### config.mk
export PLATFORM = ihp-sg13g2
export DESIGN_NAME = bounded_step_counter
export DESIGN_NICKNAME = d
export VERILOG_FILES = /design/src/rtl/counter_pkg.sv /design/src/rtl/step_bound_alu.sv /design/src/rtl/bounded_step_counter.sv
export SDC_FILE = /design/constraint.sdc
export NUM_CORES = 1
export LEC_CHECK = 0
export BUFFER_PORTS_ARGS = -buffer_cell sg13g2_buf_4
export CORE_MARGIN = 20
export CORE_UTILIZATION = 35
export DETAILED_ROUTE_END_ITERATION = 6
export PLACE_DENSITY_LB_ADDON = 0.12
export SYNTH_ARGS = -nofsm -noshare
export SYNTH_HDL_FRONTEND = slang
export SYNTH_HIERARCHICAL = 1
export SYNTH_SLANG_ARGS = --single-unit
### constraint.sdc
create_clock -name clock -period 4.05 [get_ports clock]
set_input_delay 0.405 -clock clock [delete_from_list [all_inputs] [get_ports clock]]
set_output_delay 0.405 -clock clock [all_outputs]
set_load 0.05 [all_outputs]
### src/rtl/counter_pkg.sv
// counter_pkg: shared state encoding and default widths for the counter blocks
package counter_pkg;
  localparam int DEFAULT_SIZE = 8;
  localparam int DEFAULT_STEP_WIDTH = 4;
  typedef enum logic [1:0] {
    IDLE      = 2'b00,
    UP_BUSY   = 2'b01,
    DOWN_BUSY = 2'b10
  } state_t;
endpackage

### src/rtl/step_bound_alu.sv
// step_bound_alu: one bounded step up or down with wrap/saturate and crossing flags
module step_bound_alu
  import counter_pkg::*;
#(
  parameter int SIZE       = DEFAULT_SIZE,
  parameter int STEP_WIDTH = DEFAULT_STEP_WIDTH
) (
  input  logic [SIZE-1:0]       counter,
  input  logic [STEP_WIDTH-1:0] step,
  input  logic [SIZE-1:0]       limit_low,
  input  logic [SIZE-1:0]       limit_high,
  input  logic                  wrap,
  input  logic                  dir_up,
  output logic [SIZE-1:0]       next_value,
  output logic                  overflow,
  output logic                  underflow
);
  logic [SIZE:0] sum;
  logic [SIZE:0] diff;
  logic          over;
  logic          under;
  // one extra bit holds the carry of the sum and the borrow of the difference
  always_comb begin
    sum        = {1'b0, counter} + (SIZE+1)'(step);
    diff       = {1'b0, counter} - (SIZE+1)'(step);
    over       = sum > {1'b0, limit_high};
    under      = diff[SIZE] || (diff[SIZE-1:0] < limit_low);
    overflow   = dir_up && over;
    underflow  = !dir_up && under;
    next_value = dir_up ? (over  ? (wrap ? limit_low : limit_high) : sum[SIZE-1:0])
                        : (under ? (wrap ? limit_high : limit_low) : diff[SIZE-1:0]);
  end
endmodule

### src/rtl/bounded_step_counter.sv
// bounded_step_counter: handshaked up/down counter with step, bounds, wrap/saturate and load
module bounded_step_counter
  import counter_pkg::*;
#(
  parameter int              SIZE        = DEFAULT_SIZE,
  parameter int              STEP_WIDTH  = DEFAULT_STEP_WIDTH,
  parameter logic [SIZE-1:0] RESET_VALUE = '0
) (
  input  logic                  clock,
  input  logic                  reset,
  input  logic                  up,
  input  logic                  down,
  input  logic                  load,
  input  logic [SIZE-1:0]       data,
  input  logic [STEP_WIDTH-1:0] step,
  input  logic [SIZE-1:0]       limitLow,
  input  logic [SIZE-1:0]       limitHigh,
  input  logic                  wrap,
  output logic                  upAck,
  output logic                  downAck,
  output logic [SIZE-1:0]       counter,
  output logic                  overflow,
  output logic                  underflow,
  output logic                  atHigh,
  output logic                  atLow,
  output logic                  configError
);
  state_t          state;
  state_t          state_next;
  logic            accept_up;
  logic            accept_down;
  logic            apply;
  logic [SIZE-1:0] alu_value;
  logic            alu_ovf;
  logic            alu_udf;
  logic [SIZE-1:0] clamped;
  logic [SIZE-1:0] counter_next;
  logic            ovf_next;
  logic            udf_next;
  assign upAck       = state == UP_BUSY;
  assign downAck     = state == DOWN_BUSY;
  assign atHigh      = counter == limitHigh;
  assign atLow       = counter == limitLow;
  assign configError = limitLow > limitHigh;
  step_bound_alu #(.SIZE(SIZE), .STEP_WIDTH(STEP_WIDTH)) u_alu (
    .counter    (counter),
    .step       (step),
    .limit_low  (limitLow),
    .limit_high (limitHigh),
    .wrap       (wrap),
    .dir_up     (accept_up),
    .next_value (alu_value),
    .overflow   (alu_ovf),
    .underflow  (alu_udf)
  );
  // handshake FSM; arithmetic only on an accepting edge, and load overrides it
  always_comb begin
    accept_up    = (state == IDLE) && up;
    accept_down  = (state == IDLE) && !up && down;
    state_next   = accept_up ? UP_BUSY : accept_down ? DOWN_BUSY
                 : ((state == UP_BUSY && !up) || (state == DOWN_BUSY && !down)) ? IDLE : state;
    apply        = (accept_up || accept_down) && (step != '0) && !configError && !load;
    clamped      = configError ? data : (data < limitLow) ? limitLow
                 : (data > limitHigh) ? limitHigh : data;
    counter_next = load ? clamped : apply ? alu_value : counter;
    ovf_next     = apply && alu_ovf;
    udf_next     = apply && alu_udf;
  end
  // state, value and single-cycle event pulses
  always_ff @(posedge clock or negedge reset) begin
    if (!reset) begin
      state     <= IDLE;
      counter   <= RESET_VALUE;
      overflow  <= 1'b0;
      underflow <= 1'b0;
    end else begin
      state     <= state_next;
      counter   <= counter_next;
      overflow  <= ovf_next;
      underflow <= udf_next;
    end
  end
endmodule

==> results.txt, run 1 <==
* Switching power share of the total: 0.4570
- The number of antenna diodes in the final layout is 0.
- For hold timing, the worst endpoint is state[0].
- The final-report hold violation count came to 0.
* Chip height: 155.8 um
- Kind of cell adding the most delay to the critical path: compound AO/OA/AOI/OAI gates
- Across all register-to-register paths, the minimum setup slack is 1.48 ns.
- Result of the run: complete, no violations
- Buffer levels on the longest clock path: 2
* Max-fanout violation count: 0
- Iteration count of the initial detailed-routing pass: 4
- Total of warnings raised by yosys: 4
- Worst Hold Class: reg2reg
- In the routed layout, each cell is associated on average with a via count of 6.355.
* Clock tree root buffer cell: buf_4
* Vias in the first global route: 3085
* Max H-tree Level: 1
- The die covers 24280 um^2.
- Data on the critical path is required at its endpoint by 4.10 ns.
- Along the worst hold path, the cell count comes to 1.
- The share of synthesized area in the top cell type comes to 0.1253.
- Synthesis handed over a netlist of 413 instances.
- Launch point of the worst hold path: state[1]
* Metal3 wire length: 5569 um
- Final sum of negative setup slack: 0 ns
- In this run the power density over the cells is 155.4 nW/um^2.
* Proportion of synthesized chip area in sequential cells: 0.1253
* DR vias: 3082
- Counting every sink on the clock net gives 12.
- The number of antenna violations at the first check in global routing was 0.
- # resized after CTS: 0
- Buffers inserted during post-CTS setup optimization: 0
- During I/O placement, the number of pins put on the boundary was 49.
- After clock tree synthesis, the clock-pin slew on the worst setup and hold paths is 0.05 ns.
- Post-synthesis register bit count: 12
* Most numerous cell on the critical path: o21ai_1
- After synthesis the cells add up to 4694 um^2.
- Critical path buffer and inverter count: 3
* Clock period minus final worst setup slack: 2.587 ns
- CP Launch Type: input pin
- # Taps: 0
- Counting the buffers created by CTS gives 3.
- P_int: 463.8 uW
- For this design the static power due to leakage is 0.4656 uW.
- Cell total after placement: 482
* Core Box Area: 12630 um^2
* DR top layer: Metal4
- CP max-delay cell: nor3_1
* Post-route clock period utilization: 0.6389
- The largest single stage delay on the critical path is 0.36 ns.
- For this block, wires on Metal2 add up to 6394 um.
* Critical path startpoint: step[1]
- Leading cell types by total area after synthesis: dfrbpq_1, xnor2_1, o21ai_1
* Launching point of the worst reg2reg path: counter[2]
* Classification of the worst setup path: in2reg
- Timing would allow up to 386.5 MHz.
- On the final layout, the worst clock skew is 0.003454 ns.
- When the netlist entered floorplanning its net count stood at 447.
- In this run the tightest slew margin relative to its limit is 0.7645.
- After global routing the overflow that remains totals 0.
- After floorplanning, the core was divided into 29 placement rows.
- During placement, the flow inserted port buffers numbering 48.
- Sequence of cells on the critical path: buf_4, a22oi_1, o21ai_1, a22oi_1, nor3_1, a21oi_1, o21ai_1, nand2_1, a21oi_1, buf_1, mux2_1, a22oi_1, o21ai_1, inv_1, a21oi_1, o21ai_1, nand3_1
- The area growth from synthesis to layout is 17.20%.
- Library cell with the largest summed area after synthesis: dfrbpq_1
- The net count of the finished layout is 521.
* Hold buffers post-CTS: 0
* Total wirelength of the detailed-routed design: 12310 um
* Endpoint type of the worst setup path: flip-flop
- Data arrives at the worst endpoint at 2.64 ns.
- RePlAce Congestion: 0.4980
- Entering global routing, the biggest net connects 9 pins.
- The worst register-to-register path has a depth of 17.
* Number of distinct library cell variants in the gate-level netlist after synthesis: 33
* Switching power: 390.7 uW
- Total routing resource utilization after global routing: 0.06869
* Die X-Extent: 155.8 um
* Number of DRC violations after detailed-routing iteration 0: 176
- The filler cells instantiated in the layout total 837.
- Maxcap violations: 0
- DPL Wire Length: 10300 um
- CTS tree: done
* Avg Cell Area, Syn: 11.37 um^2
- Setup violations remaining at the end of the flow were counted as 0.
- Final routed wire length divided by cell count: 25.39 um
* Post-route insts no fill: 485
* Count of unresolved DRC violations after routing: 0
- Setup repair after global routing left no endpoint under its margin.
* Combinational group share of total power: 0.668
- Of all nets on the critical path, the largest fanout is 8.
* Residual antenna-violating net count after detailed routing: 0
* Overall power consumption: 855.0 uW
- Summed over all nets, wire length on Metal4 after detailed routing comes to 349 um.
- For this configuration, the core starts out at a cell density of 0.3717.
- Of the cells placed in the final design, the portion with a size suffix greater than 1 is 0.1175.
- The first global-routing pass estimated 19560 um of wire.
* Worst supply voltage drop on vdd: 1.133 mV
- FF-to-FF End: counter[1]
* Worst slew pin tran: 0.5906 ns
* Final Core Density: 0.4356
- Of the total power, the clock network draws 0.062.
- The number of slew-limit violations in the final report was 0.
- Of the total power, registers draw 0.269.
* Clock latency on the worst-skew pair: 0.17 ns
worst max-delay path by stage:
stage / cells after the start / endpoint
floorplan: 16 / counter[5]
global placement: 17 / counter[1]
detailed placement: 17 / counter[1]
CTS: 17 / counter[1]
global route: 17 / counter[1]
finish: 17 / counter[1]
state kept, by name, summed over array words and instances, names as in the netlist:
signal	count
counter	8
underflow	1
overflow	1
state	2
power groups by stage:
stage	Combinational [uW]	Clock, uW	Sequential [uW]
final	571	53.4	230
after global routing	628	58.9	235
after CTS	570	54.7	231
after detailed placement	566	0	233
after global placement	566	0	232
after floorplan	371	0	264
area by class of cell:
class / count / area (um^2) / area share
Timing Repair Buffer: 86 / 972.5 / 0.1768
Clock buffer: 3 / 43.55 / 0.007916
Inverter: 34 / 190.5 / 0.03463
Sequential cell: 12 / 587.9 / 0.1069
Multi-Input combinational cell: 350 / 3707 / 0.6738
stage by stage:
step | instance area (um^2) | setup slack (ns) | hold slack (ns)
2_1_floorplan | 4694 | 1.812 | 0.3084
3_3_place_gp | 5458 | 1.461 | 0.3338
3_5_place_dp | 5458 | 1.360 | 0.3420
4_1_cts | 5501 | 1.543 | 0.3563
5_1_grt | 5501 | 1.246 | 0.3726
6_report | 5501 | 1.463 | 0.3512
metal layers:
metal,global-route usage,vias to the layer above
Metal5,0,-
Metal4,0.0003813,0
Metal3,0.1089,65
Metal2,0.1731,1395
Metal1,-,1622
logic make-up (layout without fill, tap and decap cells):
kind of cell,count (synthesis),in the layout,share of synthesized area
and+or+nand+nor,169,169,0.3228
muxes,20,20,0.07770
DFF,12,12,0.1253
buffers and inverters,51,123,0.08505
xor gates and xnor gates,41,41,0.1268
AOI/OAI and AO/OA,120,120,0.2624
cells in the mapped netlist:
cell type,number
inv_1,33
nor2_1,35
buf_4,4
xor2_1,10
mux2_1,19
mux2_2,1
nor3_2,1
dfrbpq_1,12
o21ai_1,46
inv_4,1
xnor2_1,31
nand3_1,18
buf_1,6
and4_1,1
a221oi_1,18
a21oi_1,38
or2_1,5
nand4_1,6
nand2_1,23
and3_1,3
nor2b_1,13
nand2b_1,21
a21o_1,5
buf_2,4
nor3_1,23
a22oi_1,12
a21oi_2,1
nor2b_2,1
and2_1,6
nor4_1,4
nand3b_1,8
nor4_2,1
buf_8,3
cells in the final DEF (no fill, tap or decap):
cell type / n
xor2_1: 10
nor3_2: 1
and4_1: 1
dfrbpq_1: 12
a21o_1: 5
nor2b_2: 1
inv_1: 33
nand3_1: 18
nand3b_1: 8
xnor2_1: 31
nor2_1: 35
and3_1: 3
nor3_1: 23
nand2b_1: 21
mux2_2: 1
nor4_2: 1
nor2b_1: 13
a221oi_1: 18
or2_1: 5
a22oi_1: 12
buf_1: 38
nand2_1: 23
and2_1: 6
a21oi_2: 1
inv_4: 1
o21ai_1: 46
nor4_1: 4
buf_4: 51
a21oi_1: 38
nand4_1: 6
mux2_1: 19
worst register-to-register path, stage by stage, from the launching register on:
cell and delay [ns]:
dfrbpq_1 0.23, buf_1 0.17, nand2_1 0.08, o21ai_1 0.07, a22oi_1 0.16, nor3_1 0.36, a21oi_1 0.15, o21ai_1 0.12
nand2_1 0.08, a21oi_1 0.19, buf_1 0.23, mux2_1 0.20, a22oi_1 0.09, o21ai_1 0.07, inv_1 0.05, a21oi_1 0.06
o21ai_1 0.06, nand3_1 0.11
Note: power is estimated with default switching activity, not from simulation.
==> run 2, diff against run 1 <==
--- a/config.mk
+++ b/config.mk
@@ -5,6 +5,7 @@
 export SDC_FILE = /design/constraint.sdc
 export NUM_CORES = 1
 export LEC_CHECK = 0
+export ABC_AREA = 1
 export BUFFER_PORTS_ARGS = -buffer_cell sg13g2_buf_4
 export CORE_MARGIN = 20
 export CORE_UTILIZATION = 35
==> constraint.sdc (replaced) <==
create_clock -name clock -period 2.6 [get_ports clock]
set_input_delay 0.26 -clock clock [delete_from_list [all_inputs] [get_ports clock]]
set_output_delay 0.26 -clock clock [all_outputs]
set_load 0.05 [all_outputs]
==> run 2 against run 1 <==
Critical path depth up 2. Area after synthesis is 4.7% lower. Utilization fell by 1.2 points. Global-route usage decreased by 0.43 points. Clock skew shrank 0.0013 ns. Sequential power rose by 49%. Critical endpoint is now counter[6].
==> results.txt, run 2 <==
- Worst slew pin tran: 0.3663 ns (-0.2243 ns)
- Total of warnings raised by yosys: 4 (unchanged)
* Number of nets in the layout: 557 (+6.9%)
* Clock latency on the worst-skew pair: 0.17 ns (about the same)
* Worst supply voltage drop on vdd: 2.598 mV (+130%)
* Chip height: 153.1 um (-1.8%)
- Maxcap violations: 0 (unchanged)
- Storage element area: 587.9 um^2 (unchanged)
* RePlAce Congestion: 0.4930 (-1.0%)
* Number of antenna violations at the first check in global routing: 0 (unchanged)
- Max-fanout violation count: 0 (unchanged)
* Number of DRC violations after detailed-routing iteration 0: 103 (-41%)
- The commonest cells after synthesis are nand2_1, nand3_1, inv_1.
- The post-route non-filler standard cell count came to 521 (+7.4%).
* GRT Residual Overflow: 0 (unchanged)
* Cts bufs inserted: 3 (unchanged)
- Max H-tree Level: 1 (unchanged)
* Cell total after placement: 518 (+7.5%)
- The worst path arrival time came to 2.36 ns (-0.28 ns).
* RSZ-0062 raised after global routing: no
- Residual antenna-violating net count after detailed routing: 0 (unchanged)
- Detailed-route vias per instance: 5.866 (-7.7%)
- Proportion of synthesized chip area in sequential cells: 0.1314 (+0.006146)
- Largest registers in the final layout: counter (8), state (2)
- Count leader, synth: nand2_1
- The number of slew-limit violations in the final report is 0 (unchanged).
* Buffers inserted during post-CTS setup optimization: 0 (unchanged)
* Worst EP required: 2.65 ns (-1.45 ns)
- The count of vias placed by the detailed router was 3056 (-0.84%).
- Number of flip-flops in the largest register: 8 (unchanged)
- The final design area excluding fillers came to 5240 um^2 (-4.7%).
- The synthesis-to-layout area growth came to 17.11% (about the same).
- The register bit count reported by yosys came to 12 (unchanged).
* Clock period minus final worst setup slack: 2.303 ns
- Cell row count: 29 (unchanged)
- Avg Cell Area, Syn: 9.706 um^2 (-15%)
* DPL Wire Length: 9814 um (-4.7%)
* CTS tree: done
* Classification of the worst setup path: reg2reg
* Die X-Extent: 153.1 um (-1.8%)
- Final routed wire length divided by cell count: 21.71 um (-15%)
* CP Launch Type: flip-flop
- The library cell used most frequently in the layout, excluding fill and tap cells, is nand2_1.
* Net count after synthesis: 495 (+11%)
* Final WS setup: 0.2966 ns (-1.166 ns)
- The cell area power density came to 225.3 nW/um^2 (+45%).
* Core Box Area: 12370 um^2 (-2.1%)
- The final-report hold violation count is 0 (unchanged).
- Share of layout cells above drive strength 1: 0.1958 (+0.07825)
* Number of distinct library cell variants in the gate-level netlist after synthesis: 28 (-15%)
- Commonest cells after routing, fill and taps aside: nand2_1, buf_4, nand3_1
* Antenna diode instance count: 0 (unchanged)
- Register with the most flip-flops: counter
* Quantity of I/O buffers inserted on ports: 48 (unchanged)
- The aggregate routed wire length came to 11310 um (-8.2%).
* Maximum number of pins on one net before global-route repair: 9 (unchanged)
- Filler Cell Count: 873 (+4.3%)
- The total power is 1180 uW (+38%).
* Clock transition at path regs: 0.05 ns (about the same)
- Wire length of the first global-routing pass: 18130 um (-7.3%)
* Library cell with the largest summed area after synthesis: nand2_1
- Worst Hold Class: in2reg
* Skew final: 0.002131 ns (-0.001324 ns)
- The highest fanout seen on the critical path came to 8 (unchanged).
- For this run, the top clock speed supported by timing is 434.1 MHz.
- The final total negative setup slack was 0 ns (unchanged).
* Mapped cell area: 4474 um^2 (-4.7%)
- The total area of multi-input combinational cells came to 3402 um^2 (-8.2%).
* Full die area: 23430 um^2 (-3.5%)
- The number of global-route vias before repair is 3022 (-2.0%).
* # Taps: 0 (unchanged)
* Endpoint type of the worst setup path: flip-flop
* Count of unresolved DRC violations after routing: 0 (unchanged)
* Iteration count of the initial detailed-routing pass: 5 (+1)
- Clock tree root buffer cell: buf_4
- The hold buffer count at cts came to 0 (unchanged).
- The total leakage power was 0.4565 uW (-2.0%).
- The number of I/O pins came to 49 (unchanged).
* Result of the run: complete, no violations
- # resized after CTS: 0 (unchanged)
- Post-route clock period utilization: 0.8859
- The total track usage is 0.06443 (-0.004255).
- Number of endpoints failing setup at the final stage: 0 (unchanged)
- The placed instance area was 5196 um^2 (-4.8%).
- Most common flop cell mapped by yosys: dfrbpq_1
* Share of the synthesized area in the top cell type: 0.2060 (+0.08077)
* Count of clock tree sinks: 12 (unchanged)
- Initial standard-cell utilization of the core: 0.3618 (-0.009847)
- The number of buffers on the longest clock path came to 2 (unchanged).
- The synthesized instance count was 461 (+12%).
* Leading cell types by total area after synthesis: nand2_1, dfrbpq_1, nand3_1
- Worst slack after detailed placement: 0.3001 ns (-1.060 ns)
- The worst slew margin relative to its limit was 0.8539 (+0.08945).
## run 2: layout make-up
cell class                      instances  area share
Sequential cell                        12      0.1122
Multi-Input combinational cell        377      0.6492
Timing Repair Buffer                   66      0.1579
Inverter                               63     0.07237
Clock buffer                            3    0.008310
## run 2: power breakdown
group | internal, uW | switching [uW]
sequential | 299 | 42.1
clock | 42.5 | 39.3
combinational | 277 | 480
## run 2: worst paths after layout
kind | start | end | slack (ns) | cells after the start
hold reg to reg | counter[5] | counter[5] | 0.35 | 2
setup reg to reg | counter[0] | counter[6] | 0.30 | 19
max in group asynchronous | reset | counter[6] | 2.01 | 2
setup / recovery | counter[0] | counter[6] | 0.30 | 19
min in group asynchronous | reset | underflow | 0.28 | 1
hold / removal | down | state[1] | 0.27 | 3
## run 2: cell families after synthesis
family                 count (synthesis)  synth area share
buffers and inverters                 72            0.1083
AO/OA/AOI/OAI                         85            0.1820
XOR/XNOR                              27           0.08760
flip-flops                            12            0.1314
AND/OR/NAND/NOR                      265            0.4907
## run 2: routing by layer
metal   share of wire  wire (um)  GRT usage  vias to the layer above
Metal1              -          -          -                     1617
Metal2           0.52       5852     0.1561                     1400
Metal3           0.47       5301     0.1073                       39
Metal4          0.014        154          0                        0
Metal5              0          0          0                        -
## run 2: metrics by stage
stage | util | hold slack, ns
2_1_floorplan | - | 0.3173
3_3_place_gp | 0.4202 | 0.3360
3_5_place_dp | 0.4202 | 0.3387
4_1_cts | 0.4238 | 0.2655
5_1_grt | 0.4238 | 0.2683
6_report | 0.4238 | 0.2691
## run 2: worst max-delay path, stage by stage, from the launching register on
cell	delay, ns
dfrbpq_1	0.30
nand2_2	0.10
o21ai_1	0.18
nand2_2	0.10
nand2_1	0.05
nand2_1	0.11
nand2_2	0.08
nand3_1	0.15
xnor2_1	0.15
a22oi_1	0.10
nand2_1	0.09
nand2_2	0.08
buf_1	0.14
nand2_2	0.15
nand2_1	0.06
nand2_1	0.06
nand2_1	0.04
nand2_1	0.06
o21ai_1	0.11
a21oi_1	0.08
==> run 3, diff against run 2 <==
--- a/config.mk
+++ b/config.mk
@@ -5,7 +5,7 @@
 export SDC_FILE = /design/constraint.sdc
 export NUM_CORES = 1
 export LEC_CHECK = 0
-export ABC_AREA = 1
+export ABC_AREA = 0
 export BUFFER_PORTS_ARGS = -buffer_cell sg13g2_buf_4
 export CORE_MARGIN = 20
 export CORE_UTILIZATION = 35
==> run 3 against run 2 <==
Hold slack gained 0.0092 ns. Non-clock buffer count grew 27. Register-to-register slack lost 0.08 ns. Combinational power grew 20%. Critical path type unchanged.
==> results.txt, run 3 (same netlist as run 1, synthesis figures left out) <==
- The flow ran to the end, and the final reports show no timing, DRC or antenna violations.
- The detail-routed via count per cell is 6.248 (+6.5%).
- Iteration count of the initial detailed-routing pass: 4 (-1)
- The worst slew margin relative to its limit came to 0.8517 (-0.002202).
* Metal3 wire length: 5701 um (+7.5%)
- Max H-tree Level: 1 (unchanged)
- Vias in the first global route: 3209 (+6.2%)
* Final-report hold violation count: 0 (unchanged)
- The starting density of the core is 0.3717 (+0.009847).
* Worst slack after detailed placement: -0.04739 ns (-0.3474 ns)
- The library cell used most frequently in the layout, excluding fill and tap cells, is buf_4.
* RSZ-0062 raised after global routing: no
- Core Box Area: 12630 um^2 (+2.1%)
- The worst setup path is captured at a flip-flop.
- The end-of-flow core utilization is 0.4409 (+0.01718).
- Max-fanout violation count: 0 (unchanged)
- The signal on the critical path passes through a22oi_1, o21ai_1, a22oi_1, nor2_2, xnor2_1, a221oi_1, o21ai_1, a21oi_2, buf_2, mux2_1, a22oi_1, o21ai_1, inv_1, a21oi_1, o21ai_1, nand3_1.
- Register with the most flip-flops: counter
- TritonCTS built the clock tree.
- Broken down by cell family, the worst path's largest delay share belongs to compound AO/OA/AOI/OAI gates.
- The net switching component of the power is 617.2 uW (+10%).
- Post-route clock period utilization: 0.9177 (+0.03175)
- Highest fanout seen on the critical path: 8 (unchanged)
* Number of endpoints failing setup at the final stage: 0 (unchanged)
- The CTS clock-pin slew for the worst setup and hold paths came to 0.05 ns (about the same).
* CP max-delay cell: dfrbpq_2
- Worst EP required: 2.65 ns (about the same)
- The worst hold path belongs to the class in2async.
- The setup path with the least slack is of type reg2reg.
- Combinational group share of total power: 0.673 (+0.032)
- The number of standard-cell rows in the floorplan came to 29 (unchanged).
- By instance count, the cell type seen most on the critical path is o21ai_1.
- The worst path setup slack after routing was 0.2141 ns (-0.08254 ns).
- Switching power share of the total: 0.4573 (-0.01817)
* RePlAce Congestion: 0.4946 (+0.32%)
* Worst supply voltage drop on vdd: 3.844 mV (+48%)
* GRT Residual Overflow: 0 (unchanged)
- The clock latency on the worst-skew pair came to 0.17 ns (about the same).
- Number of antenna violations at the first check in global routing: 0 (unchanged)
* Finished layout cell area: 5568 um^2 (+6.3%)
- The total track usage came to 0.06964 (+0.005208).
- Number of DRC violations after detailed-routing iteration 0: 187 (+82%)
- Number of I/O pins: 49 (unchanged)
* Share of layout cells above drive strength 1: 0.1280 (-0.06773)
- The number of clock sinks was 12 (unchanged).
- Clock tree root buffer cell: buf_4
* # Taps: 0 (unchanged)
* Antenna diode instance count: 0 (unchanged)
- CP Launch Type: flip-flop
- The worst path arrival time came to 2.44 ns (+0.08 ns).
- The worst clock skew came to 0.001210 ns (-0.0009208 ns).
* Critical path buffer and inverter count: 2 (+1)
* P_int: 731.9 uW (+18%)
* Quantity of I/O buffers inserted on ports: 48 (unchanged)
* Growth of design area from synthesis to finish: 18.63%
* DPL Wire Length: 10420 um (+6.2%)
* Chip height: 155.8 um (+1.8%)
- The cell area power density came to 242.4 nW/um^2 (+7.6%).
- Largest registers in the final layout: counter (8), state (2)
* Sequential power share: 0.266 (-0.023)
- The actual transition at the worst max-transition pin was 0.3718 ns (+0.005521 ns).
* Residual antenna-violating net count after detailed routing: 0 (unchanged)
- Overall power consumption: 1350 uW (+14%)
* Number of nets in the layout: 528 (-5.2%)
* Total wirelength of the detailed-routed design: 12460 um (+10%)
- Post-route insts no fill: 492 (-5.6%)
- The first-pass GRT wire length is 19840 um (+9.5%).
- The count of vias placed by the detailed router is 3074 (+0.59%).
* Clock network power share: 0.061 (-0.009)
- The time the worst path needs with I/O delays and setup was 2.386 ns (+0.08254 ns).
* Buffers inserted during post-CTS setup optimization: 0 (unchanged)
- The number of flip-flops in the largest register is 8 (unchanged).
* Die X-Extent: 155.8 um (+1.8%)
- Cell total after placement: 489 (-5.6%)
- The wire length the detailed router placed on Metal2 was 6432 um (+9.9%).
- Full die area: 24280 um^2 (+3.6%)
* Maxcap violations: 0 (unchanged)
- Buffer levels on the longest clock path: 2 (unchanged)
- The total leakage power is 0.4545 uW (-0.42%).
- The amount of wire on Metal4 after detailed routing came to 322 um (+110%).
* Fmax achieved: 419.1 MHz (-3.5%)
- The total CTS buffers came to 3 (unchanged).
- The DRC violation count after routing came to 0 (unchanged).
- Final routed wire length divided by cell count: 25.32 um (+17%)
- The number of slew-limit violations in the final report is 0 (unchanged).
- Maximum number of pins on one net before global-route repair: 9 (unchanged)
- The library cells used most frequently in the layout, excluding fill and tap cells, are buf_4, o21ai_1, buf_1.
* Placement-stage cell area: 5512 um^2 (+6.1%)
- Maximum single-stage delay on the critical path: 0.25 ns (-0.05 ns)
==> run 3: changes by cell type in the layout (fill, tap and decap cells not counted), moves of 9 or more <==
cell	delta
a221oi_1	+18
inv_1	-16
buf_1	+24
nand2b_1	+16
mux2_1	+19
o21ai_1	+11
nand2_1	-104
nor3_1	+22
nand2_2	-29
xnor2_1	+13
nor2b_1	+9
nand3_1	-32
inv_2	-11
==> run 3: timing repair <==
action | CTS | global route
gates cloned | 0 | 0
hold buffers | 0 | 0
endpoints found under the setup margin | 4 | 7
gates resized for setup | 1 | 3
==> run 3: per-stage QoR <==
stage / TNS, ns / hold slack [ns]
5_1_grt: 0 / 0.2732
6_report: 0 / 0.2782
4_1_cts: 0 / 0.2744
3_3_place_gp: -0.1264 / 0.3352
2_1_floorplan: 0 / 0.3084
3_5_place_dp: -0.08268 / 0.3443
==> run 3: area by class of cell <==
cell class	instances	area [um^2]
Clock buffer	3	43.55
Fill cell	875	7060
Inverter	34	190.5
Multi-Input combinational cell	350	3716
Sequential cell	12	589.7
Timing Repair Buffer	93	1029
==> run 3: worst reg2reg max path: stages (launching register included) <==
cell      delay [ns]
dfrbpq_2        0.25
a22oi_1         0.11
o21ai_1         0.15
a22oi_1         0.17
nor2_2          0.15
xnor2_1         0.13
a221oi_1        0.24
o21ai_1         0.16
a21oi_2         0.12
buf_2           0.17
mux2_1          0.20
a22oi_1         0.09
o21ai_1         0.06
inv_1           0.04
a21oi_1         0.06
o21ai_1         0.06
nand3_1         0.09
==> run 3: routing by layer <==
metal / vias up / GRT usage / share of wire
Metal4: 0 / 0 / 0.026
Metal3: 60 / 0.1131 / 0.46
Metal5: - / 0 / 0
Metal2: 1382 / 0.1724 / 0.52
Metal1: 1632 / - / -
==> run 3: power by group through the flow <==
stage / Sequential [uW] / Combinational, uW / Clock, uW
global route: 365 / 993 / 89.9
floorplan: 411 / 577 / 0
global placement: 360 / 893 / 0
CTS: 358 / 901 / 84.7
detailed placement: 361 / 893 / 0
finish: 359 / 909 / 82.3
==> run 3: final timing paths <==
check	slack, ns	start	to	cells after the start
setup / recovery	0.21	counter[1]	counter[1]	16
hold / removal	0.28	reset	underflow	1
setup reg to reg	0.21	counter[1]	counter[1]	16
hold reg to reg	0.35	state[1]	state[0]	1
max in group asynchronous	2.03	reset	counter[7]	2
min in group clock	0.28	down	state[1]	3
